The PDK used here is ASAP7 with modified .lib files: the timing, capacitance and power values were changed, while the .lef, .gds and wire RC files are unchanged. All results below are for the modified .lib, and differ from what the original PDK gives.

===== src/rtl/corr_best_match.sv =====
// Raster-order sweep controller for the correlator window origin.
// Tracks the lowest score seen during the sweep and the origin that produced it.
module corr_best_match #(
  parameter int SCORE_W       = 20,
  parameter int STEP          = 1,
  parameter bit DISCARD_FIRST = 1'b1
) (
  input  logic               iCLK,
  input  logic               iRST,
  input  logic               iStart,
  input  logic               iAbort,
  input  logic [12:0]        iX_min,
  input  logic [12:0]        iX_max,
  input  logic [12:0]        iY_min,
  input  logic [12:0]        iY_max,
  input  logic               iCorr_finished,
  input  logic [SCORE_W-1:0] iCorr_score,
  output logic [12:0]        oXstart,
  output logic [12:0]        oYstart,
  output logic [12:0]        oBest_x,
  output logic [12:0]        oBest_y,
  output logic [SCORE_W-1:0] oBest_score,
  output logic               oBusy,
  output logic               oDone,
  output logic [15:0]        oCount
);

  typedef enum logic [1:0] {IDLE, ARM, RUN, DONE} state_e;

  localparam logic [13:0] STEP14 = 14'(STEP);

  state_e             state_q, state_d;
  logic [12:0]        xMin_q, xMin_d, xMax_q, xMax_d;
  logic [12:0]        yMin_q, yMin_d, yMax_q, yMax_d;
  logic               degen_q, degen_d;
  logic [12:0]        xStart_q, xStart_d, yStart_q, yStart_d;
  logic [12:0]        bestX_q, bestX_d, bestY_q, bestY_d;
  logic [SCORE_W-1:0] bestScore_q, bestScore_d;
  logic [15:0]        count_q, count_d;
  logic               busy_q, busy_d, done_q, done_d;
  logic [13:0]        xSum, ySum;

  // 14-bit sums so an origin near 8191 cannot wrap past the rectangle edge.
  assign xSum = {1'b0, xStart_q} + STEP14;
  assign ySum = {1'b0, yStart_q} + STEP14;

  always_comb begin
    state_d     = state_q;
    xMin_d      = xMin_q;
    xMax_d      = xMax_q;
    yMin_d      = yMin_q;
    yMax_d      = yMax_q;
    degen_d     = degen_q;
    xStart_d    = xStart_q;
    yStart_d    = yStart_q;
    bestX_d     = bestX_q;
    bestY_d     = bestY_q;
    bestScore_d = bestScore_q;
    count_d     = count_q;

    unique case (state_q)
      IDLE: begin
        if (iStart) begin
          xMin_d      = iX_min;
          xMax_d      = iX_max;
          yMin_d      = iY_min;
          yMax_d      = iY_max;
          degen_d     = (iX_min > iX_max) || (iY_min > iY_max);
          xStart_d    = iX_min;
          yStart_d    = iY_min;
          bestX_d     = iX_min;
          bestY_d     = iY_min;
          bestScore_d = '1;
          count_d     = '0;
          state_d     = DISCARD_FIRST ? ARM : RUN;
        end
      end
      ARM: begin
        if (iAbort) state_d = IDLE;
        else if (iCorr_finished) state_d = RUN;
      end
      RUN: begin
        if (iAbort) begin
          state_d = IDLE;
        end else if (iCorr_finished) begin
          if (iCorr_score < bestScore_q) begin
            bestScore_d = iCorr_score;
            bestX_d     = xStart_q;
            bestY_d     = yStart_q;
          end
          if (count_q != 16'hFFFF) count_d = count_q + 16'd1;
          // A degenerate rectangle scores only its first window.
          if (degen_q) begin
            state_d = DONE;
          end else if (xSum <= {1'b0, xMax_q}) begin
            xStart_d = xSum[12:0];
          end else if (ySum <= {1'b0, yMax_q}) begin
            xStart_d = xMin_q;
            yStart_d = ySum[12:0];
          end else begin
            state_d = DONE;
          end
        end
      end
      DONE:    state_d = IDLE;
      default: state_d = IDLE;
    endcase

    busy_d = (state_d == ARM) || (state_d == RUN);
    done_d = (state_d == DONE);
  end

  always_ff @(posedge iCLK or posedge iRST) begin
    if (iRST) begin
      state_q     <= IDLE;
      xMin_q      <= '0;
      xMax_q      <= '0;
      yMin_q      <= '0;
      yMax_q      <= '0;
      degen_q     <= 1'b0;
      xStart_q    <= '0;
      yStart_q    <= '0;
      bestX_q     <= '0;
      bestY_q     <= '0;
      bestScore_q <= '1;
      count_q     <= '0;
      busy_q      <= 1'b0;
      done_q      <= 1'b0;
    end else begin
      state_q     <= state_d;
      xMin_q      <= xMin_d;
      xMax_q      <= xMax_d;
      yMin_q      <= yMin_d;
      yMax_q      <= yMax_d;
      degen_q     <= degen_d;
      xStart_q    <= xStart_d;
      yStart_q    <= yStart_d;
      bestX_q     <= bestX_d;
      bestY_q     <= bestY_d;
      bestScore_q <= bestScore_d;
      count_q     <= count_d;
      busy_q      <= busy_d;
      done_q      <= done_d;
    end
  end

  assign oXstart     = xStart_q;
  assign oYstart     = yStart_q;
  assign oBest_x     = bestX_q;
  assign oBest_y     = bestY_q;
  assign oBest_score = bestScore_q;
  assign oBusy       = busy_q;
  assign oDone       = done_q;
  assign oCount      = count_q;

endmodule


===== config.mk =====
export PLATFORM = asap7
export DESIGN_NAME = corr_best_match
export DESIGN_NICKNAME = d
export VERILOG_FILES = /design/src/rtl/corr_best_match.sv
export SDC_FILE = /design/constraint.sdc
export NUM_CORES = 1
export LEC_CHECK = 0
export ABC_AREA = 1
export ABC_CLOCK_PERIOD_IN_PS = 1900
export BUFFER_PORTS_ARGS = -buffer_cell BUFx2_ASAP7_75t_R
export CORE_MARGIN = 1
export CORE_UTILIZATION = 30
export CORNER = WC
export DETAILED_ROUTE_END_ITERATION = 12
export GPL_TIMING_DRIVEN = 0
export PLACE_DENSITY = 0.47
export SYNTH_ARGS = -nofsm -noshare
export SYNTH_HDL_FRONTEND = slang
export SYNTH_SLANG_ARGS = --single-unit
export WC_NLDM_LIB_FILES = /design/modified/asap7sc7p5t_AO_RVT_SS_nldm_211120.lib /design/modified/asap7sc7p5t_INVBUF_RVT_SS_nldm_220122.lib /design/modified/asap7sc7p5t_OA_RVT_SS_nldm_211120.lib /design/modified/asap7sc7p5t_SIMPLE_RVT_SS_nldm_211120.lib /design/modified/asap7sc7p5t_SEQ_RVT_SS_nldm_220123.lib

===== constraint.sdc =====
# times in ps, capacitances in fF
create_clock -name iCLK -period 1900 [get_ports iCLK]
set_input_delay 570 -clock iCLK [delete_from_list [all_inputs] [get_ports iCLK]]
set_output_delay 570 -clock iCLK [all_outputs]
set_load 5 [all_outputs]

===== asap7_excerpts/config.mk =====
# From asap7/config.mk (excerpt)
# The design's config.mk overrides what is set with ?=.
export DONT_USE_CELLS          = *x1p*_ASAP7* *xp*_ASAP7*
export DONT_USE_CELLS          += SDF* ICG*
export IO_PLACER_H             ?= M4
export IO_PLACER_V             ?= M5
export MIN_ROUTING_LAYER       ?= M2
export MIN_CLK_ROUTING_LAYER   ?= M4
export MAX_ROUTING_LAYER       ?= M7

===== asap7_excerpts/tech.lef =====
# From asap7/lef/asap7_tech_1x_201209.lef (excerpt)
LAYER M2
  TYPE ROUTING ;
  DIRECTION HORIZONTAL ;
  WIDTH 0.018 ;
  PITCH 0.045 0.036 ;
END M2
LAYER M3
  TYPE ROUTING ;
  DIRECTION VERTICAL ;
  PITCH 0.036 ;
  WIDTH 0.018 ;
END M3
LAYER M4
  TYPE ROUTING ;
  DIRECTION HORIZONTAL ;
  PITCH 0.048 ;
  WIDTH 0.024 ;
END M4
LAYER M5
  TYPE ROUTING ;
  DIRECTION VERTICAL ;
  PITCH 0.048 ;
  WIDTH 0.024 ;
END M5
LAYER M6
  TYPE ROUTING ;
  DIRECTION HORIZONTAL ;
  PITCH 0.064 ;
  WIDTH 0.032 ;
END M6
LAYER M7
  TYPE ROUTING ;
  DIRECTION VERTICAL ;
  PITCH 0.064 ;
  WIDTH 0.032 ;
  TYPE ROUTING ;
  DIRECTION VERTICAL ;
END M7
# From asap7/lef/asap7sc7p5t_28_R_1x_220121a.lef (excerpt)
SITE asap7sc7p5t
  CLASS CORE ;
  SIZE 0.054 BY 0.270 ;
END asap7sc7p5t

===== asap7_excerpts/setRC.tcl =====
# From asap7/setRC.tcl (excerpt)
# Resistance in kohm and capacitance in fF, per um of wire. Final timing uses extracted values instead.
set_layer_rc -layer M2 -resistance 4.62311E-02 -capacitance 1.84542E-01
set_layer_rc -layer M3 -resistance 3.63251E-02 -capacitance 1.53955E-01
set_layer_rc -layer M4 -resistance 2.03083E-02 -capacitance 1.89434E-01
set_layer_rc -layer M5 -resistance 1.93005E-02 -capacitance 1.71593E-01
set_layer_rc -layer M6 -resistance 1.18619E-02 -capacitance 1.76146E-01
set_layer_rc -layer M7 -resistance 1.25311E-02 -capacitance 1.47030E-01
set_wire_rc -signal -resistance 3.23151E-02 -capacitance 1.73323E-01
set_wire_rc -clock -resistance 5.13971E-02 -capacitance 1.44549E-01

===== asap7_excerpts/modified/cells.lib =====
/* modified .lib: these are not the original PDK's values */
/* An excerpt, not the whole library; the values are the modified ones that the flow read. Cells:
   for some kinds of gate, the type with the most instances after synthesis of the first run. Some
   cells of the worst setup path after layout of the first run are included. Some of that path's
   arcs have their delay table, with only the index points near the path's slews and loads. Further
   tables are examples, with their first few index points only. All files have the units and
   conditions of the first. Everything else is left out. */
/* /design/modified/asap7sc7p5t_AO_RVT_SS_nldm_211120.lib (modified) */
library (asap7sc7p5t_AO_RVT_SS_nldm_211120) {
  delay_model : table_lookup;
  capacitive_load_unit (1,ff);
  leakage_power_unit : "1pW";
  time_unit : "1ps";
  voltage_unit : "1V";
  nom_voltage : 0.63;
  lu_table_template (delay_template_7x7_x1) {
    variable_1 : input_net_transition;
    variable_2 : total_output_net_capacitance;
  }
  power_lut_template (power_template_7x7_x1) {
    variable_1 : input_transition_time;
    variable_2 : total_output_net_capacitance;
  }
  cell (AOI21x1_ASAP7_75t_R) {
    area : 0.11664;
    leakage_power () {
      value : 850.122;
    }
    pin (Y) {
      direction : output;
      function : "(!A1 * !B) + (!A2 * !B)";
      max_capacitance : 23.04;
      timing () {
        related_pin : "A1";
        timing_sense : negative_unate;
        timing_type : combinational;
        cell_rise (delay_template_7x7_x1) {
          index_1 ("5, 10");
          index_2 ("0.36, 0.72, 1.44");
          values ( \
            "9.39471, 11.3121, 15.0039", \
            "10.3221, 12.2534, 15.9987" \
          );
        }
      }
      internal_power () {
        related_pin : "B";
        when : "(!A1 * !A2)";
        rise_power (power_template_7x7_x1) {
          index_1 ("5, 10, 20");
          index_2 ("0.36, 0.72, 1.44");
          values ( \
            "0.152496, 0.154363, 0.156179", \
            "0.149867, 0.150858, 0.153428", \
            "0.146834, 0.147809, 0.148945" \
          );
        }
      }
    }
    pin (A1) {
      direction : input;
      capacitance : 0.957388;
      rise_capacitance : 0.949353;
      fall_capacitance : 0.957388;
    }
    pin (A2) {
      direction : input;
      capacitance : 0.823377;
      rise_capacitance : 0.823377;
      fall_capacitance : 0.821286;
    }
    pin (B) {
      direction : input;
      capacitance : 0.991706;
      rise_capacitance : 0.991706;
      fall_capacitance : 0.989743;
    }
  }
}
/* /design/modified/asap7sc7p5t_INVBUF_RVT_SS_nldm_220122.lib (modified) */
library (asap7sc7p5t_INVBUF_RVT_SS_nldm_211120) {
  lu_table_template (delay_template_7x7_x1) {
    variable_1 : input_net_transition;
    variable_2 : total_output_net_capacitance;
  }
  cell (BUFx2_ASAP7_75t_R) {
    area : 0.0729;
    leakage_power () {
      value : 1037.25;
    }
    pin (Y) {
      direction : output;
      function : "A";
      max_capacitance : 92.16;
      timing () {
        related_pin : "A";
        timing_sense : positive_unate;
        timing_type : combinational;
        cell_rise (delay_template_7x7_x1) {
          index_1 ("40, 80, 160");
          index_2 ("2.88, 5.76");
          values ( \
            "49.1352, 60.459", \
            "61.2337, 72.7059", \
            "78.047, 89.6064" \
          );
        }
      }
    }
    pin (A) {
      direction : input;
      capacitance : 0.531825;
      rise_capacitance : 0.531825;
      fall_capacitance : 0.531694;
    }
  }
  cell (BUFx6f_ASAP7_75t_R) {
    area : 0.1458;
    pin (Y) {
      direction : output;
      function : "A";
      max_capacitance : 184.32;
      timing () {
        related_pin : "A";
        timing_sense : positive_unate;
        timing_type : combinational;
        cell_fall (delay_template_7x7_x1) {
          index_1 ("20, 40");
          index_2 ("2.88, 5.76, 11.52, 23.04");
          values ( \
            "33.7056, 37.6652, 44.2706, 55.965", \
            "41.7559, 45.7426, 52.3133, 63.9659" \
          );
        }
      }
    }
    pin (A) {
      direction : input;
      capacitance : 1.1752;
      rise_capacitance : 1.1752;
      fall_capacitance : 1.17392;
    }
  }
  cell (INVx1_ASAP7_75t_R) {
    area : 0.04374;
    leakage_power () {
      value : 530.369;
    }
    pin (Y) {
      direction : output;
      function : "!A";
      max_capacitance : 46.08;
      timing () {
        related_pin : "A";
        timing_sense : negative_unate;
        timing_type : combinational;
        cell_rise (delay_template_7x7_x1) {
          index_1 ("10, 20, 40");
          index_2 ("2.88, 5.76, 11.52");
          values ( \
            "19.2683, 33.0755, 60.6661", \
            "21.9867, 35.7776, 63.3643", \
            "27.6793, 41.5101, 69.013" \
          );
        }
      }
    }
    pin (A) {
      direction : input;
      capacitance : 0.555615;
      rise_capacitance : 0.555615;
      fall_capacitance : 0.554988;
    }
  }
}
/* /design/modified/asap7sc7p5t_OA_RVT_SS_nldm_211120.lib (modified) */
library (asap7sc7p5t_OA_RVT_SS_nldm_211120) {
  lu_table_template (delay_template_7x7_x1) {
    variable_1 : input_net_transition;
    variable_2 : total_output_net_capacitance;
  }
  cell (OAI21x1_ASAP7_75t_R) {
    area : 0.11664;
    leakage_power () {
      value : 1336.45;
    }
    pin (Y) {
      direction : output;
      function : "(!A1 * !A2) + (!B)";
      max_capacitance : 46.08;
      timing () {
        related_pin : "A1";
        timing_sense : negative_unate;
        timing_type : combinational;
        cell_rise (delay_template_7x7_x1) {
          index_1 ("5, 10");
          index_2 ("0.72, 1.44");
          values ( \
            "14.5076, 18.9968", \
            "15.862, 20.3298" \
          );
        }
      }
    }
    pin (A1) {
      direction : input;
      capacitance : 0.791745;
      rise_capacitance : 0.791745;
      fall_capacitance : 0.78423;
    }
    pin (A2) {
      direction : input;
      capacitance : 0.673263;
      rise_capacitance : 0.673263;
      fall_capacitance : 0.671824;
    }
    pin (B) {
      direction : input;
      capacitance : 0.899021;
      rise_capacitance : 0.898313;
      fall_capacitance : 0.899021;
    }
  }
}
/* /design/modified/asap7sc7p5t_SIMPLE_RVT_SS_nldm_211120.lib (modified) */
library (asap7sc7p5t_SIMPLE_RVT_SS_nldm_211120) {
  lu_table_template (delay_template_7x7_x1) {
    variable_1 : input_net_transition;
    variable_2 : total_output_net_capacitance;
  }
  power_lut_template (power_template_7x7_x1) {
    variable_1 : input_transition_time;
    variable_2 : total_output_net_capacitance;
  }
  cell (AND2x2_ASAP7_75t_R) {
    area : 0.08748;
    leakage_power () {
      value : 1242.15;
    }
    pin (Y) {
      direction : output;
      function : "(A * B)";
      max_capacitance : 92.16;
      timing () {
        related_pin : "A";
        timing_sense : positive_unate;
        timing_type : combinational;
        cell_rise (delay_template_7x7_x1) {
          index_1 ("5, 10");
          index_2 ("1.44, 2.88");
          values ( \
            "19.5488, 23.4686", \
            "20.5339, 24.4517" \
          );
        }
      }
    }
    pin (A) {
      direction : input;
      capacitance : 0.52357;
      rise_capacitance : 0.52357;
      fall_capacitance : 0.51147;
    }
    pin (B) {
      direction : input;
      capacitance : 0.573754;
      rise_capacitance : 0.573169;
      fall_capacitance : 0.573754;
    }
  }
  cell (MAJx2_ASAP7_75t_R) {
    area : 0.13122;
    leakage_power () {
      value : 1829.64;
    }
    pin (Y) {
      direction : output;
      function : "(A * B) + (A * C) + (B * C)";
      max_capacitance : 92.16;
      timing () {
        related_pin : "A";
        timing_sense : positive_unate;
        timing_type : combinational;
        cell_rise (delay_template_7x7_x1) {
          index_1 ("5, 10");
          index_2 ("1.44, 2.88");
          values ( \
            "28.2219, 33.4636", \
            "29.5795, 34.8066" \
          );
        }
      }
    }
    pin (A) {
      direction : input;
      capacitance : 0.478057;
      rise_capacitance : 0.477811;
      fall_capacitance : 0.478057;
    }
    pin (B) {
      direction : input;
      capacitance : 0.899758;
      rise_capacitance : 0.892534;
      fall_capacitance : 0.899758;
    }
    pin (C) {
      direction : input;
      capacitance : 0.759054;
      rise_capacitance : 0.759054;
      fall_capacitance : 0.757586;
    }
  }
  cell (NAND2x1_ASAP7_75t_R) {
    area : 0.08748;
    leakage_power () {
      value : 866.915;
    }
    pin (Y) {
      direction : output;
      function : "(!A) + (!B)";
      max_capacitance : 46.08;
      timing () {
        related_pin : "A";
        timing_sense : negative_unate;
        timing_type : combinational;
        cell_rise (delay_template_7x7_x1) {
          index_1 ("5, 10, 20");
          index_2 ("0.72, 1.44, 2.88");
          values ( \
            "17.0587, 22.4678, 33.058", \
            "18.9325, 24.388, 35.0222", \
            "22.9641, 28.3865, 39.021" \
          );
        }
      }
    }
    pin (A) {
      direction : input;
      capacitance : 0.860156;
      rise_capacitance : 0.860156;
      fall_capacitance : 0.829951;
    }
    pin (B) {
      direction : input;
      capacitance : 0.859733;
      rise_capacitance : 0.859647;
      fall_capacitance : 0.859733;
    }
  }
  cell (NOR2x1_ASAP7_75t_R) {
    area : 0.08748;
    leakage_power () {
      value : 906.195;
    }
    pin (Y) {
      direction : output;
      function : "(!A * !B)";
      max_capacitance : 46.08;
      timing () {
        related_pin : "A";
        timing_sense : negative_unate;
        timing_type : combinational;
        cell_rise (delay_template_7x7_x1) {
          index_1 ("5, 10");
          index_2 ("0.72, 1.44");
          values ( \
            "10.1796, 13.5742", \
            "11.3711, 14.7908" \
          );
        }
      }
      internal_power () {
        related_pin : "B";
        rise_power (power_template_7x7_x1) {
          index_1 ("5, 10");
          index_2 ("0.72, 1.44");
          values ( \
            "0.100275, 0.101735", \
            "0.0975867, 0.0993373" \
          );
        }
      }
    }
    pin (A) {
      direction : input;
      capacitance : 0.817978;
      rise_capacitance : 0.79439;
      fall_capacitance : 0.817978;
    }
    pin (B) {
      direction : input;
      capacitance : 0.831419;
      rise_capacitance : 0.831419;
      fall_capacitance : 0.82992;
    }
  }
  cell (OR3x1_ASAP7_75t_R) {
    area : 0.08748;
    leakage_power () {
      value : 937.357;
    }
    pin (Y) {
      direction : output;
      function : "(A) + (B) + (C)";
      max_capacitance : 46.08;
      timing () {
        related_pin : "A";
        timing_sense : positive_unate;
        timing_type : combinational;
        cell_rise (delay_template_7x7_x1) {
          index_1 ("5, 10, 20");
          index_2 ("0.72, 1.44, 2.88");
          values ( \
            "14.2456, 17.8545, 24.7699", \
            "15.537, 19.1637, 26.1117", \
            "18.1125, 21.72, 28.589" \
          );
        }
      }
    }
    pin (A) {
      direction : input;
      capacitance : 0.466802;
      rise_capacitance : 0.466802;
      fall_capacitance : 0.466173;
    }
    pin (B) {
      direction : input;
      capacitance : 0.434268;
      rise_capacitance : 0.428663;
      fall_capacitance : 0.434268;
    }
    pin (C) {
      direction : input;
      capacitance : 0.43471;
      rise_capacitance : 0.427116;
      fall_capacitance : 0.43471;
    }
  }
  cell (TIEHIx1_ASAP7_75t_R) {
    area : 0.04374;
    leakage_power () {
      value : 0.789964;
    }
    pin (H) {
      direction : output;
      function : "1";
    }
  }
  cell (XOR2x2_ASAP7_75t_R) {
    area : 0.16038;
    leakage_power () {
      value : 2106.58;
    }
    pin (Y) {
      direction : output;
      function : "(A * !B) + (!A * B)";
      max_capacitance : 92.16;
      timing () {
        related_pin : "A";
        timing_sense : positive_unate;
        timing_type : combinational;
        when : "!B";
        cell_rise (delay_template_7x7_x1) {
          index_1 ("5, 10");
          index_2 ("1.44, 2.88, 5.76");
          values ( \
            "28.509, 33.7784, 42.8577", \
            "29.7661, 35.0243, 44.0971" \
          );
        }
      }
    }
    pin (A) {
      direction : input;
      capacitance : 0.737112;
      rise_capacitance : 0.681651;
      fall_capacitance : 0.737112;
    }
    pin (B) {
      direction : input;
      capacitance : 0.784006;
      rise_capacitance : 0.784006;
      fall_capacitance : 0.777042;
    }
  }
}
/* /design/modified/asap7sc7p5t_SEQ_RVT_SS_nldm_220123.lib (modified) */
library (asap7sc7p5t_SEQ_RVT_SS_nldm_220123) {
  lu_table_template (delay_template_7x7) {
    variable_1 : input_net_transition;
    variable_2 : total_output_net_capacitance;
  }
  power_lut_template (passive_power_template_7x1) {
    variable_1 : input_transition_time;
  }
  cell (DFFASRHQNx1_ASAP7_75t_R) {
    area : 0.37908;
    leakage_power () {
      value : 3523.86;
    }
    pin (QN) {
      direction : output;
      function : "IQN";
      max_capacitance : 46.08;
      timing () {
        related_pin : "CLK";
        timing_sense : non_unate;
        timing_type : rising_edge;
        cell_fall (delay_template_7x7) {
          index_1 ("20, 40, 80");
          index_2 ("0.72, 1.44, 2.88");
          values ( \
            "66.1268, 73.3269, 84.2634", \
            "71.4439, 78.6432, 89.5872", \
            "79.926, 87.1532, 98.098" \
          );
        }
      }
    }
    pin (CLK) {
      direction : input;
      capacitance : 0.351525;
      rise_capacitance : 0.351525;
      fall_capacitance : 0.351051;
      internal_power () {
        when : "(!D * !RESETN * !SETN * !QN)";
        rise_power (passive_power_template_7x1) {
          index_1 ("5, 10");
          values ( \
            "0.17406, 0.172771" \
          );
        }
      }
    }
    pin (D) {
      direction : input;
      capacitance : 0.427527;
      rise_capacitance : 0.427527;
      fall_capacitance : 0.422571;
    }
    pin (RESETN) {
      direction : input;
      capacitance : 0.57026;
      rise_capacitance : 0.57026;
      fall_capacitance : 0.567863;
    }
    pin (SETN) {
      direction : input;
      capacitance : 0.831392;
      rise_capacitance : 0.831392;
      fall_capacitance : 0.830979;
    }
    ff (IQN,IQNN) {
      clear : "!SETN";
      clocked_on : "CLK";
      next_state : "!D";
      preset : "!RESETN";
    }
  }
}

The following results are with the modified .lib, not the original.
**After elaboration in Yosys (flattened, before gate mapping)**

Cells that the tools add are included.

- Bits in registers: 132
- Bits in latches: 0
- Bits in writable memories: 0
- Memory bits (read-only): 0
- Input port bits: 77
- Output and inout port bits: 90
- Word-level logic and storage cells: 87
- Memories kept: 0

- Add/sub/neg operators: 3
- Multiply operators: 0
- Divide/modulo/power cells: 0
- Magnitude comparators: 5
- Equal/unequal tests: 16
- Shifts and indexed selects: 0
- Muxes and demuxes: 41
- Bitwise gates (word level): 0
- Reduce and logical (&&, ||, !) cells: 9

Operator list:

| cell | count |
|---|---|
| two-way mux 13 bit | 18 |
| case mux 13 bit (2 select lines) | 4 |
| two-way mux 20 bit | 4 |
| two-way mux 16 bit | 4 |
| case mux 20 bit (2 select lines) | 1 |
| case mux 16 bit (2 select lines) | 1 |
| adder 13 x 1 -> 14 bit (second input constant) | 2 |
| less-or-equal comparator 14 x 13 -> 1 bit | 2 |
| greater-than comparator 13 bit | 2 |
| less-than comparator 20 bit | 1 |
| adder 16 x 1 -> 16 bit (second input constant) | 1 |
| two-way mux 2 bit | 8 |
| inequality test 16 bit (second input constant) | 1 |
| inequality test 2 bit (second input constant) | 8 |
| AND reduction 5 bit | 2 |
| == test 2 bit (second input constant) | 4 |
| case mux 2 bit (4 select lines) | 1 |
| AND reduction 7 bit | 1 |
| AND reduction 6 bit | 1 |
| == test 2 x 1 -> 1 bit (second input constant) | 2 |
| inequality test 3 bit (second input constant) | 1 |
| logical NOT 2 bit | 1 |
| logical OR 1 bit | 2 |
| AND reduction 2 bit | 1 |
| nonzero test 2 bit | 1 |

**Logic depth before layout (Yosys ltp)**

Gate-level depths: netlist of the first run.

- Word-level depth: 10
- Gate-level depth with buffers: 20
- Gate-level depth less buffers: 18

**Worst setup path after synthesis of the first run**

OpenSTA, ideal clock, no wires.

- Path type: in2reg
- Start: in iCorr_score[11]
- End: reg bestX_q[0] (netlist: oBest_x[0])
- Library setup time: 27.8 ps
- Arrival time: 933.3 ps
- Path slack: 939.0 ps
- Stages on the path: 12
- Cell sequence: XNOR2x2 AO21x1 AOI21x1 INVx1 OA21x2 OAI21x1 AOI21x1 OAI21x1 AND2x2 INVx1 BUFx2 AOI21x1

- Word-level cells in the longest chain between the ends: 3

Ends and longest elaborated chain:

| what | line | source |
|---|---|---|
| start: declaration | 17 | `input logic [SCORE_W-1:0] iCorr_score,` |
| less-than comparator 20 bit | 86 | `if (iCorr_score < bestScore_q) begin` |
| inequality test 2 bit (no line) | n/a |  |
| AND reduction 5 bit (no line) | n/a |  |
| end signal: assignment | 138 | `bestX_q <= bestX_d;` |
| end: declaration | 37 | `logic [12:0] bestX_q, bestX_d, bestY_q, bestY_d;` |

No other way between the ends.
A chain may end at the register's enable or synchronous reset.

**Final worst setup path of the first run**

- Start: reg xStart_q[0] (netlist: oXstart[0])
- End: out oXstart[0]

RTL lines:

| what | line | source |
|---|---|---|
| start: declaration | 36 | `logic [12:0] xStart_q, xStart_d, yStart_q, yStart_d;` |
| start signal: assignment | 136 | `xStart_q <= xStart_d;` |
| end: declaration | 18 | `output logic [12:0] oXstart,` |

No word-level cell between the ends.

**Cells and area after synthesis of the first run, for the excerpt's cell types**

Cells by type:

| library cell | count | area of all instances (um^2) |
|---|---|---|
| INVx1 | 288 | 12.597 |
| NOR2x1 | 198 | 17.321 |
| DFFASRHQNx1 | 132 | 50.039 |
| AOI21x1 | 123 | 14.347 |
| AND2x2 | 64 | 5.599 |
| OAI21x1 | 39 | 4.549 |
| BUFx2 | 37 | 2.697 |
| XOR2x2 | 14 | 2.245 |
| NAND2x1 | 12 | 1.050 |
| MAJx2 | 9 | 1.181 |
| BUFx6f | 5 | 0.729 |
| OR3x1 | 4 | 0.350 |
| TIEHIx1 | 1 | 0.044 |
| types not in the excerpt (23) | 295 | 34.715 |
| total | 1221 | 147.462 |

**Worst setup path after layout of the first run, arc by arc**

Loads are pin plus wire capacitance. Wire resistance can move a delay away from a plain table lookup.

- Path type: reg2out
- Launch clock arrival: 145.6 ps

Arcs:

| library cell | arc | transitions | wire delay to the input (ps) | slew at the input (ps) | fanout | output load (fF) | arc delay (ps) |
|---|---|---|---|---|---|---|---|
| DFFASRHQNx1 | CLK to QN | rise to fall | 0.0 | 21.4 | 1 | 1.26 | 71.9 |
| BUFx6f | A to Y | fall to fall | 0.1 | 32.3 | 7 | 7.16 | 43.8 |
| INVx1 | A to Y | fall to rise | 0.2 | 23.9 | 4 | 5.14 | 33.5 |
| BUFx2 | A to Y | rise to rise | 0.2 | 60.7 | 1 | 5.13 | 64.1 |

- Arrival time: 359.7 ps
- Required time: 1330.0 ps
- Path slack: 970.3 ps

The following results are with the modified .lib, not the original.
==> results of run 1 <==
power groups by stage:
stage / combinational [mW] / sequential [mW] / clock [mW]
final: 0.203 / 0.0913 / 0.0586
after global routing: 0.216 / 0.0933 / 0.0632
after CTS: 0.206 / 0.0918 / 0.0603
after detailed placement: 0.205 / 0.0927 / 0
after global placement: 0.204 / 0.0930 / 0
after floorplan: 0.169 / 0.0887 / 0
metal layers:
layer  part of all wire  track usage
M7                    0            0
M4                0.061       0.0250
M3                 0.51        0.172
M5                0.037       0.0287
M2                 0.40        0.182
M6                    0            0
registers in the layout (all words and copies together) (netlist names), 2 cells and up:
signal and cells:
oCount 16, state_q 2, xMax_q 13, xMin_q 13
oBest_y 13, oBest_score 20, yMax_q 13, oYstart 13
oBest_x 13, oXstart 13
worst max-delay path: stages (launching register included):
cell and delay [ps]:
DFFASRHQNx1 72, BUFx6f 44, INVx1 33, BUFx2 64
cells by family after synthesis:
| kind of cell | Yosys count |
|---|---|
| simple gates | 402 |
| xor+xnor | 17 |
| flops | 132 |
| other cells | 1 |
| fa+ha+maj | 9 |
| buf+inv | 336 |
| compound gates | 324 |
cell type report:
type                    instances  area share
clock buffers                  22      0.0322
well taps                     162      0.0266
tie cells                     132      0.0325
plain buffers                  45      0.0208
multi-input cells             752       0.456
flip-flops and latches        132       0.282
inverters                     291      0.0721
clock inverters                10     0.00369
repair buffers                169      0.0749
synth_stat cells, types with 2 or more instances:
master / instances
INVx1: 288
OR5x1: 2
AND5x1: 3
AOI22x1: 50
AOI21x1: 123
OAI21x1: 39
NOR3x1: 29
OA22x2: 3
AO31x2: 6
DFFASRHQNx1: 132
XNOR2x2: 3
AND3x1: 58
OA21x2: 38
NOR2x2: 21
XOR2x2: 14
AO21x1: 56
NAND2x1: 12
BUFx6f: 5
INVx2: 3
OA211x2: 7
NOR2x1: 198
AND4x1: 5
MAJx2: 9
OR3x1: 4
AND2x2: 64
BUFx2: 37
BUFx3: 3
per-stage QoR:
step                cell area (um^2)  setup WS, ps  hold WS (ps)   util
finish                           178           970          62.0  0.367
global route                     178           953          62.9  0.367
global placement                 170           585          61.2  0.351
CTS                              178           968          62.0  0.367
detailed placement               171           851          61.9  0.354
floorplan                        153           841          59.0      -
worst paths after layout:
check	from	to	slack, ps
max	oXstart[0]	oXstart[0]	970
min	oBest_score[1]	oBest_score[1]	62
max reg2reg	oXstart[0]	oXstart[7]	1283
min reg2reg	oBest_score[1]	oBest_score[1]	62
max in group asynchronous	iRST	oBest_score[13]	1319
min in group asynchronous	iRST	oBest_y[2]	447
==> results.sh, run 1 <==
export IMPL_synth_compound_gate_area_share=0.257
export IMPL_sw_frac_of_total=0.534
export IMPL_total_power_uw=353
export IMPL_grt_first_pass_wirelength_um=5910
export IMPL_avg_vias_per_cell=6.56
export IMPL_port_buffers=166
export IMPL_cap_violations=0
export IMPL_layout_worst_path_cycle_share=0.489
export IMPL_die_height_um=24.2
export IMPL_cts_repair_resized=0
export IMPL_cts_root_buffer="BUFx8"
export IMPL_design_final_nets=1617
export IMPL_status="completed"
export IMPL_m3WireLength_um=2000
export IMPL_clock_power_share=0.166
export IMPL_mostFrequentLayoutCells="INVx1 (287), BUFx2 (205), NOR2x1 (198)"
export IMPL_p_leak_nw=1130
export IMPL_ys_types=36
export IMPL_post_route_cells_drive_above_1_share=0.270
export IMPL_wirelength_um=3950
export IMPL_synthesis_area_per_instance_um2=0.121
export IMPL_hold_violations=0
export IMPL_critical_path_startpoint_type="register"
export IMPL_synth_top_cells_by_area="DFFASRHQNx1 (34%), NOR2x1 (12%), AOI21x1 (9.7%), INVx1 (8.5%), AOI22x1 (4.9%)"
export IMPL_post_cts_setup_buffer_count=0
export IMPL_cts_inserted_buffers=17
export IMPL_post_synth_xor_area_fraction=0.0185
export IMPL_clockBufferDepth=2
export IMPL_antennaDiodeCount=0
export IMPL_clk_insertion_delay_late_ps=148
export IMPL_stdcell_count=1715
export IMPL_power_density_nw_per_um2=1990
export IMPL_floorplan_die_width_um=24.2
export IMPL_holdCritPathClass="register to register"
export IMPL_arrival_ps=360
export IMPL_clk_transition_reported_paths_ps=22
export IMPL_io_pin_count=167
export IMPL_worstPathMaxFanout=7
export IMPL_seq_area_um2=50.0
export IMPL_floorplan_core_area_um2=484
export IMPL_first_global_vias=10424
export IMPL_m4RoutedLength_um=240
export IMPL_rr_worst_depth=17
export IMPL_rsz0062_at_grt="no"
export IMPL_share_of_the_yosys_chip_area_belonging_to_registers=0.339
export IMPL_hold_path_cell_count=1
export IMPL_synth_simple_gate_area_share=0.265
export IMPL_combinationalPowerShare=0.575
export IMPL_count_of_placed_standard_cells_including_taps=1683
export IMPL_globalRoute_totalOverflow=0
export IMPL_finalWorstPathRequiredPeriod_ps=930
export IMPL_place_gp_congestion=0.562
export IMPL_timing_setup_tns_ps=0
export IMPL_yosysWarnings=1
export IMPL_final_max_slew_violation_count=0
export IMPL_multiInputGateArea_um2=80.9
export IMPL_floorplan_initialDensity=0.305
export IMPL_worst_slew_pin_transition_ps=123
export IMPL_asyncSetResetFlopFracSynth=1.00
export IMPL_synth_comb_area_leader="simple AND/OR/NAND/NOR gates"
export IMPL_cts_num_sinks=132
export IMPL_grt_total_usage=0.0833
export IMPL_maxSlewHeadroom=0.616
export IMPL_power_report_internal_total_uw=163
export IMPL_htree_levels=4
export IMPL_drt_pre_antenna_iters=4
export IMPL_crit_type="register to primary output"
export IMPL_dpl_hpwl_um=3240
export IMPL_clock_tree_from_tritoncts="built"
export IMPL_finalClockSkew_ps=16.1
export IMPL_synth_ff_type="DFFASRHQNx1"
export IMPL_synth_adder_area_share=0.00801
export IMPL_syn_area_um2=147
export IMPL_cts_hold_buffers_added=0
export IMPL_std_cell_rows=81
export IMPL_m2_length_um=1560
export IMPL_detailedRoute_firstIterationViolations=129
export IMPL_final_antenna_net_count=0
export IMPL_yosys_area_top_type="DFFASRHQNx1"
export IMPL_maximum_number_of_pins_on_one_net_before_global_route_repair=46
export IMPL_worst_endpoint_required_ps=1330
export IMPL_syn_instance_count=1221
export IMPL_drc=0
export IMPL_setup_violations_final=0
export IMPL_total_switching_power_uw=189
export IMPL_ys_seq_elements=132
export IMPL_power_frac_seq=0.259
export IMPL_die_area_um2=584
export IMPL_vias=11244
export IMPL_wl_per_cell_um=2.30
export IMPL_flow_area_growth_from_synthesis_pct=20.5
export IMPL_final_fill_count=2559
export IMPL_max_freq_mhz=1080
export IMPL_layout_commonest_cell="INVx1"
export IMPL_synth_top_cell_area_share=0.339
export IMPL_timing_critical_path_to_type="primary output"
export IMPL_worst_ir_drop_vdd_mv=0.503
Note: power is estimated with default switching activity, not from simulation.
==> run 2: changes to the inputs <==
--- a/config.mk
+++ b/config.mk
@@ -5,8 +5,8 @@
 export SDC_FILE = /design/constraint.sdc
 export NUM_CORES = 1
 export LEC_CHECK = 0
-export ABC_AREA = 1
-export ABC_CLOCK_PERIOD_IN_PS = 1900
+export ABC_AREA = 0
+export ABC_CLOCK_PERIOD_IN_PS = 910
 export BUFFER_PORTS_ARGS = -buffer_cell BUFx2_ASAP7_75t_R
 export CORE_MARGIN = 1
 export CORE_UTILIZATION = 30
==> constraint.sdc (replaced) <==
# times in ps, capacitances in fF
create_clock -name iCLK -period 910 [get_ports iCLK]
set_input_delay 273 -clock iCLK [delete_from_list [all_inputs] [get_ports iCLK]]
set_output_delay 273 -clock iCLK [all_outputs]
set_load 5 [all_outputs]
The following results are with the modified .lib, not the original.
==> run 2 against run 1 <==
Net effect:
- non-clock buffer count increased by 77
- sequential power increased by 91%
- highest routed layer unchanged
- critical endpoint is now oXstart[2]
- clock skew decreased by 6.5 ps
- synthesized cell count decreased by 4.8%
- largest cell class unchanged
- hold slack got worse by 2.2 ps
- routed wire length increased by 16%
==> results.sh, run 2 <==
export IMPL_mostFrequentLayoutCells="BUFx2 (272), INVx1 (159), DFFASRHQNx1 (132), TIEHIx1 (132), AO21x1 (95)"
export IMPL_grt_total_usage=0.0947
export IMPL_post_cts_setup_buffer_count=0
export IMPL_critical_path_cell_chain="BUFx3 -> OR4x1 -> BUFx6f -> NOR2x1 -> XNOR2x2 -> XOR2x2 -> OR5x1 -> OR4x1 -> AND2x4 -> NAND2x2 -> NOR2x1 -> BUFx2 -> AO221x1 -> BUFx3"
export IMPL_timing_final_ws_setup_ps=219
export IMPL_slowest_cell_on_the_critical_path="BUFx2"
export IMPL_synth_top_cell_area_share=0.343
export IMPL_pre_cts_slack_ps=101
export IMPL_first_global_vias=10878
export IMPL_cts_root_buffer="BUFx8"
export IMPL_floorplan_core_area_um2=482
export IMPL_cts_num_sinks=132
export IMPL_m2_length_um=1890
export IMPL_worst_ir_drop_vdd_mv=1.63
export IMPL_cts_inserted_buffers=17
export IMPL_clk_insertion_delay_late_ps=142
export IMPL_ys_seq_elements=132
export IMPL_hold_violations=0
export IMPL_grtUsagem3=0.184
export IMPL_timing_critical_path_to_type="register"
export IMPL_finalWorstPathRequiredPeriod_ps=691
export IMPL_detailedRoute_firstIterationViolations=237
export IMPL_maximum_number_of_pins_on_one_net_before_global_route_repair=44
export IMPL_place_gp_congestion=0.590
export IMPL_post_route_cells_drive_above_1_share=0.385
export IMPL_yosys_area_top_type="DFFASRHQNx1"
export IMPL_layout_worst_path_cycle_share=0.760
export IMPL_io_pin_count=167
export IMPL_maxSlewHeadroom=0.541
export IMPL_wirelength_um=4570
export IMPL_critical_path_startpoint_type="register"
export IMPL_clock_tree_from_tritoncts="built"
export IMPL_design_final_nets=1559
export IMPL_grt_first_pass_wirelength_um=6590
export IMPL_antennaDiodeCount=0
export IMPL_ys_types=44
export IMPL_crit_type="register to register"
export IMPL_status="completed"
export IMPL_yosys_cell_count_top_type="INVx1"
export IMPL_syn_instance_count=1163
export IMPL_grt_busiest_layer="M2"
export IMPL_worstReg2RegStart="oXstart[1]"
export IMPL_floorplan_die_width_um=24.1
export IMPL_arrival_ps=821
export IMPL_dpl_hpwl_um=3540
export IMPL_floorplan_initialDensity=0.303
export IMPL_flow_area_growth_from_synthesis_pct=20.5
export IMPL_max_freq_mhz=1450
export IMPL_use_m2=0.222
export IMPL_power_density_nw_per_um2=4040
export IMPL_synthesis_area_per_instance_um2=0.126
export IMPL_syn_area_um2=146
export IMPL_clockBufferDepth=2
export IMPL_worst_setup_path_startpoint="oXstart[1]"
export IMPL_die_area_um2=579
export IMPL_source_of_the_worst_hold_timing_path="xMin_q[12]"
export IMPL_cts_hold_buffers_added=0
export IMPL_max_ffs_per_register=20
export IMPL_synth_ff_type="DFFASRHQNx1"
export IMPL_drt_pre_antenna_iters=4
export IMPL_worst_endpoint_required_ps=1040
export IMPL_asyncSetResetFlopFracSynth=1.00
export IMPL_m4RoutedLength_um=397
export IMPL_share_of_the_yosys_chip_area_belonging_to_registers=0.343
export IMPL_vias=12329
export IMPL_cap_violations=0
export IMPL_clk_transition_reported_paths_ps=22
export IMPL_globalRoute_totalOverflow=0
export IMPL_rsz0062_at_grt="no"
export IMPL_yosysWarnings=1
export IMPL_die_height_um=24.1
export IMPL_setup_violations_final=0
export IMPL_m4_usage=0.0354
export IMPL_critical_path_buf_inv_count=4
export IMPL_port_buffers=166
export IMPL_worstPathMaxFanout=10
export IMPL_htree_levels=4
export IMPL_synth_top_cells_by_area="DFFASRHQNx1 (34%), AO21x1 (5.7%), BUFx2 (5.1%), AND3x1 (5.0%), INVx1 (4.8%)"
export IMPL_final_fill_count=2573
export IMPL_layout_commonest_cell="BUFx2"
export IMPL_worst_slew_pin_transition_ps=147
export IMPL_m3WireLength_um=2170
export IMPL_post_synth_most_frequent_cells="INVx1 (160), DFFASRHQNx1 (132), BUFx2 (103), AO21x1 (95), AND3x1 (83)"
export IMPL_holdCritPathClass="register to register"
export IMPL_finalClockSkew_ps=9.56
export IMPL_wl_per_cell_um=2.76
export IMPL_max_stage_delay_ps=67
export IMPL_std_cell_rows=81
export IMPL_timing_setup_tns_ps=0
export IMPL_final_design_area_no_fill_um2=176
export IMPL_final_antenna_net_count=0
export IMPL_cp_top_family="simple AND/OR/NAND/NOR gates"
export IMPL_avg_vias_per_cell=7.45
export IMPL_drc=0
export IMPL_cts_repair_resized=0
export IMPL_final_max_slew_violation_count=0
export IMPL_place_area_um2=170
export IMPL_final_core_utilization=0.365
export IMPL_p_leak_nw=1180
run 2: cell count changes in the layout (fill, tap and decap cells not counted), sizes merged, moves of 26 or more:
cell and change:
NOR2 -195, OR2 +31, AO21 +39, NOR3 -27
OR3 +73, OA211 +26, AOI22 -47, AOI21 -102
NAND2 +43, XNOR2 +26, BUF +76, INV -131
run 2: kinds of logic (layout without fill, tap and decap cells):
| kind of cell | after synthesis | count (layout) | share of synthesized area |
|---|---|---|---|
| AO/OA/AOI/OAI | 317 | 317 | 0.251 |
| AND/OR/NAND/NOR | 371 | 371 | 0.230 |
| buffers and inverters | 282 | 482 | 0.113 |
| other | 1 | 132 | 0.000300 |
| flip-flops | 132 | 132 | 0.343 |
| XOR/XNOR | 43 | 43 | 0.0475 |
| adder cells (fa/ha/maj) | 17 | 17 | 0.0153 |
run 2: final timing paths:
kind	end	slack, ps	depth (start not counted)
worst max-delay path	oXstart[2]	219	14
min in group asynchronous	oCount[4]	158	2
worst max register to register	oXstart[2]	219	14
worst min-delay path	xMin_q[12]	60	1
worst min register to register	xMin_q[12]	60	1
max in group asynchronous	oXstart[10]	567	4
run 2: where the power goes:
| group | internal [mW] | switching (mW) | total (mW) | leakage, nW |
|---|---|---|---|---|
| logic | 0.161 | 0.253 | 0.415 | 820 |
| registers | 0.144 | 0.0298 | 0.174 | 292 |
| clock network | 0.0626 | 0.0589 | 0.122 | 73.3 |
| total | 0.368 | 0.341 | 0.710 | 1180 |
run 2: metrics by stage:
stage | hold WS [ps] | instances | power, mW
floorplan | 57.8 | 1294 | 0.500
detailed placement | 60.6 | 1625 | 0.590
global route | 62.5 | 1656 | 0.742
CTS | 60.6 | 1656 | 0.713
global placement | 59.6 | 1622 | 0.589
finish | 59.8 | 1656 | 0.710
run 2: area by class of cell:
type / count / area (um^2) / share of cell area
tie: 132 / 5.77 / 0.0328
clock inverter: 10 / 0.671 / 0.00381
clock buffer: 21 / 5.61 / 0.0319
timing repair buffer: 169 / 13.2 / 0.0749
sequential: 132 / 50.0 / 0.284
tap: 162 / 4.72 / 0.0269
multi-input combinational: 748 / 79.4 / 0.451
buffer: 122 / 9.52 / 0.0541
inverter: 160 / 7.04 / 0.0400
run 2: per-layer routing:
metal,share of wire,up-vias
M7,0,-
M6,0,0
M5,0.026,0
M4,0.087,119
M3,0.47,720
M2,0.41,7005
M1,-,4485
==> run 3: changes to the inputs <==
--- a/config.mk
+++ b/config.mk
@@ -6,7 +6,7 @@
 export NUM_CORES = 1
 export LEC_CHECK = 0
 export ABC_AREA = 0
-export ABC_CLOCK_PERIOD_IN_PS = 910
+export ABC_CLOCK_PERIOD_IN_PS = 671
 export BUFFER_PORTS_ARGS = -buffer_cell BUFx2_ASAP7_75t_R
 export CORE_MARGIN = 1
 export CORE_UTILIZATION = 30
==> constraint.sdc (replaced) <==
# times in ps, capacitances in fF
create_clock -name iCLK -period 671 [get_ports iCLK]
set_input_delay 201.3 -clock iCLK [delete_from_list [all_inputs] [get_ports iCLK]]
set_output_delay 201.3 -clock iCLK [all_outputs]
set_load 5 [all_outputs]
The following results are with the modified .lib, not the original.
==> run 3 against run 2 <==
Net effect:
- sequential share of layout area down 0.11 points
- register-to-register slack worse by 210 ps
- clock power grew 34%
- largest cell class unchanged
- largest power group unchanged
==> results.sh, run 3 (same netlist as run 2, synthesis figures left out) <==
export IMPL_antennaDiodeCount=0
export IMPL_clk_insertion_delay_late_ps=142
export IMPL_avg_vias_per_cell=7.42
export IMPL_source_of_the_worst_hold_timing_path="xMin_q[12]"
export IMPL_die_area_um2=579
export IMPL_clockBufferDepth=2
export IMPL_first_global_vias=11042
export IMPL_layout_commonest_cell="BUFx2"
export IMPL_clk_transition_reported_paths_ps=21
export IMPL_worst_endpoint_required_ps=799
export IMPL_p_leak_nw=1190
export IMPL_std_cell_rows=81
export IMPL_power_density_nw_per_um2=5510
export IMPL_maximum_number_of_pins_on_one_net_before_global_route_repair=49
export IMPL_m4RoutedLength_um=336
export IMPL_floorplan_core_area_um2=482
export IMPL_dpl_hpwl_um=3540
export IMPL_grtUsagem3=0.182
export IMPL_design_final_nets=1565
export IMPL_io_pin_count=167
export IMPL_wl_per_cell_um=2.76
export IMPL_grt_total_usage=0.0956
export IMPL_worst_slew_pin_transition_ps=151
export IMPL_place_gp_congestion=0.578
export IMPL_setup_violations_final=0
export IMPL_cts_inserted_buffers=17
export IMPL_holdCritPathClass="register to register"
export IMPL_crit_type="register to register"
export IMPL_rr_worst_depth=14
export IMPL_cts_hold_buffers_added=0
export IMPL_detailedRoute_firstIterationViolations=245
export IMPL_timing_setup_tns_ps=0
export IMPL_clock_tree_from_tritoncts="built"
export IMPL_max_ffs_per_register=20
export IMPL_critical_path_buf_inv_count=4
export IMPL_wirelength_um=4590
export IMPL_slowest_cell_on_the_critical_path="DFFASRHQNx1"
export IMPL_rsz0062_at_grt="no"
export IMPL_globalRoute_totalOverflow=0
export IMPL_floorplan_die_width_um=24.1
export IMPL_max_freq_mhz=1520
export IMPL_critical_path_cell_chain="BUFx6f -> OR4x1 -> BUFx6f -> NOR2x2 -> XNOR2x2 -> XOR2x2 -> OR5x1 -> OR4x1 -> AND2x4 -> AND3x2 -> BUFx6f -> OR3x1 -> OA211x2 -> BUFx3"
export IMPL_final_antenna_net_count=0
export IMPL_worst_ir_drop_vdd_mv=2.50
export IMPL_post_route_cells_drive_above_1_share=0.389
export IMPL_hold_path_cell_count=1
export IMPL_finalWorstPathRequiredPeriod_ps=658
export IMPL_hold_violations=0
export IMPL_timing_critical_path_mode_cell="BUFx6f"
export IMPL_m4_usage=0.0303
export IMPL_htree_levels=4
export IMPL_cap_violations=0
export IMPL_status="completed"
export IMPL_drt_pre_antenna_iters=4
export IMPL_die_height_um=24.1
export IMPL_critical_path_depth=14
export IMPL_worst_setup_path_startpoint="oXstart[0]"
export IMPL_m2_length_um=1960
export IMPL_flow_area_growth_from_synthesis_pct=21.0
export IMPL_total_power_uw=973
export IMPL_m3WireLength_um=2140
export IMPL_drc=0
export IMPL_use_m2=0.227
export IMPL_mostFrequentLayoutCells="BUFx2 (275), INVx1 (158), DFFASRHQNx1 (132), TIEHIx1 (132), AO21x1 (95)"
export IMPL_maxSlewHeadroom=0.529
export IMPL_max_stage_delay_ps=71
export IMPL_worstPathMaxFanout=10
export IMPL_vias=12324
export IMPL_timing_critical_path_to_type="register"
export IMPL_arrival_ps=786
export IMPL_finalClockSkew_ps=11.2
export IMPL_final_max_slew_violation_count=0
export IMPL_critical_path_startpoint_type="register"
export IMPL_cp_top_family="simple AND/OR/NAND/NOR gates"
export IMPL_cts_num_sinks=132
export IMPL_worstReg2RegStart="oXstart[0]"
export IMPL_port_buffers=166
export IMPL_cts_root_buffer="BUFx8"
export IMPL_layout_worst_path_cycle_share=0.981
export IMPL_grt_first_pass_wirelength_um=6670
export IMPL_floorplan_initialDensity=0.303
export IMPL_grt_busiest_layer="M2"
run 3: layout make-up:
| cell class | instances | area (um^2) |
|---|---|---|
| sequential | 132 | 50.0 |
| tie | 132 | 5.77 |
| multi-input combinational | 748 | 79.4 |
| inverter | 160 | 7.06 |
| fill | 2583 | 305 |
| clock buffer | 27 | 6.11 |
| buffer | 122 | 9.80 |
| tap | 162 | 4.72 |
| timing repair buffer | 175 | 13.5 |
| clock inverter | 4 | 0.248 |
run 3: per-stage QoR:
stage	std cells	utilization	setup WS (ps)	hold WS [ps]	area (um^2)
after floorplan	1294	-	27.0	57.8	152
after global routing	1662	0.367	0.0400	62.7	177
final	1662	0.367	13.0	60.3	177
after CTS	1661	0.366	2.81	60.1	176
after detailed placement	1624	0.351	-76.6	60.1	169
after global placement	1622	0.350	-71.9	59.7	169
run 3: final timing paths:
check                           slack, ps              end
worst max-delay path                   13       oYstart[1]
worst min-delay path                   60       xMin_q[12]
worst max register to register         13       oYstart[1]
worst min register to register         60       xMin_q[12]
max in group asynchronous             362  oBest_score[11]
min in group asynchronous              88        oCount[4]
run 3: power by group:
group | internal, mW | switching, mW
Clock | 0.0876 | 0.0768
Combinational | 0.225 | 0.346
Sequential | 0.195 | 0.0409
run 3: worst register-to-register path: cells and delay by family, from the launching register on:
kind	cells	stage delay, ps
AND/OR/NAND/NOR	7	266
buffers and inverters	4	159
XOR/XNOR	2	97
flip-flops	1	71
AO/OA/AOI/OAI	1	53
run 3: what timing repair did:
| action | in CTS | in global routing |
|---|---|---|
| pin swaps | 1 | 1 |
| setup buffers | 6 | 1 |
| cloned | 0 | 0 |
| setup endpoints to repair | 11 | 13 |
| resized for setup | 10 | 3 |
run 3: layer usage:
metal  vias to the layer above  part of all wire
M7                           -                 0
M4                         115             0.073
M3                         606              0.47
M5                           0             0.034
M1                        4496                 -
M6                           0                 0
M2                        7107              0.43
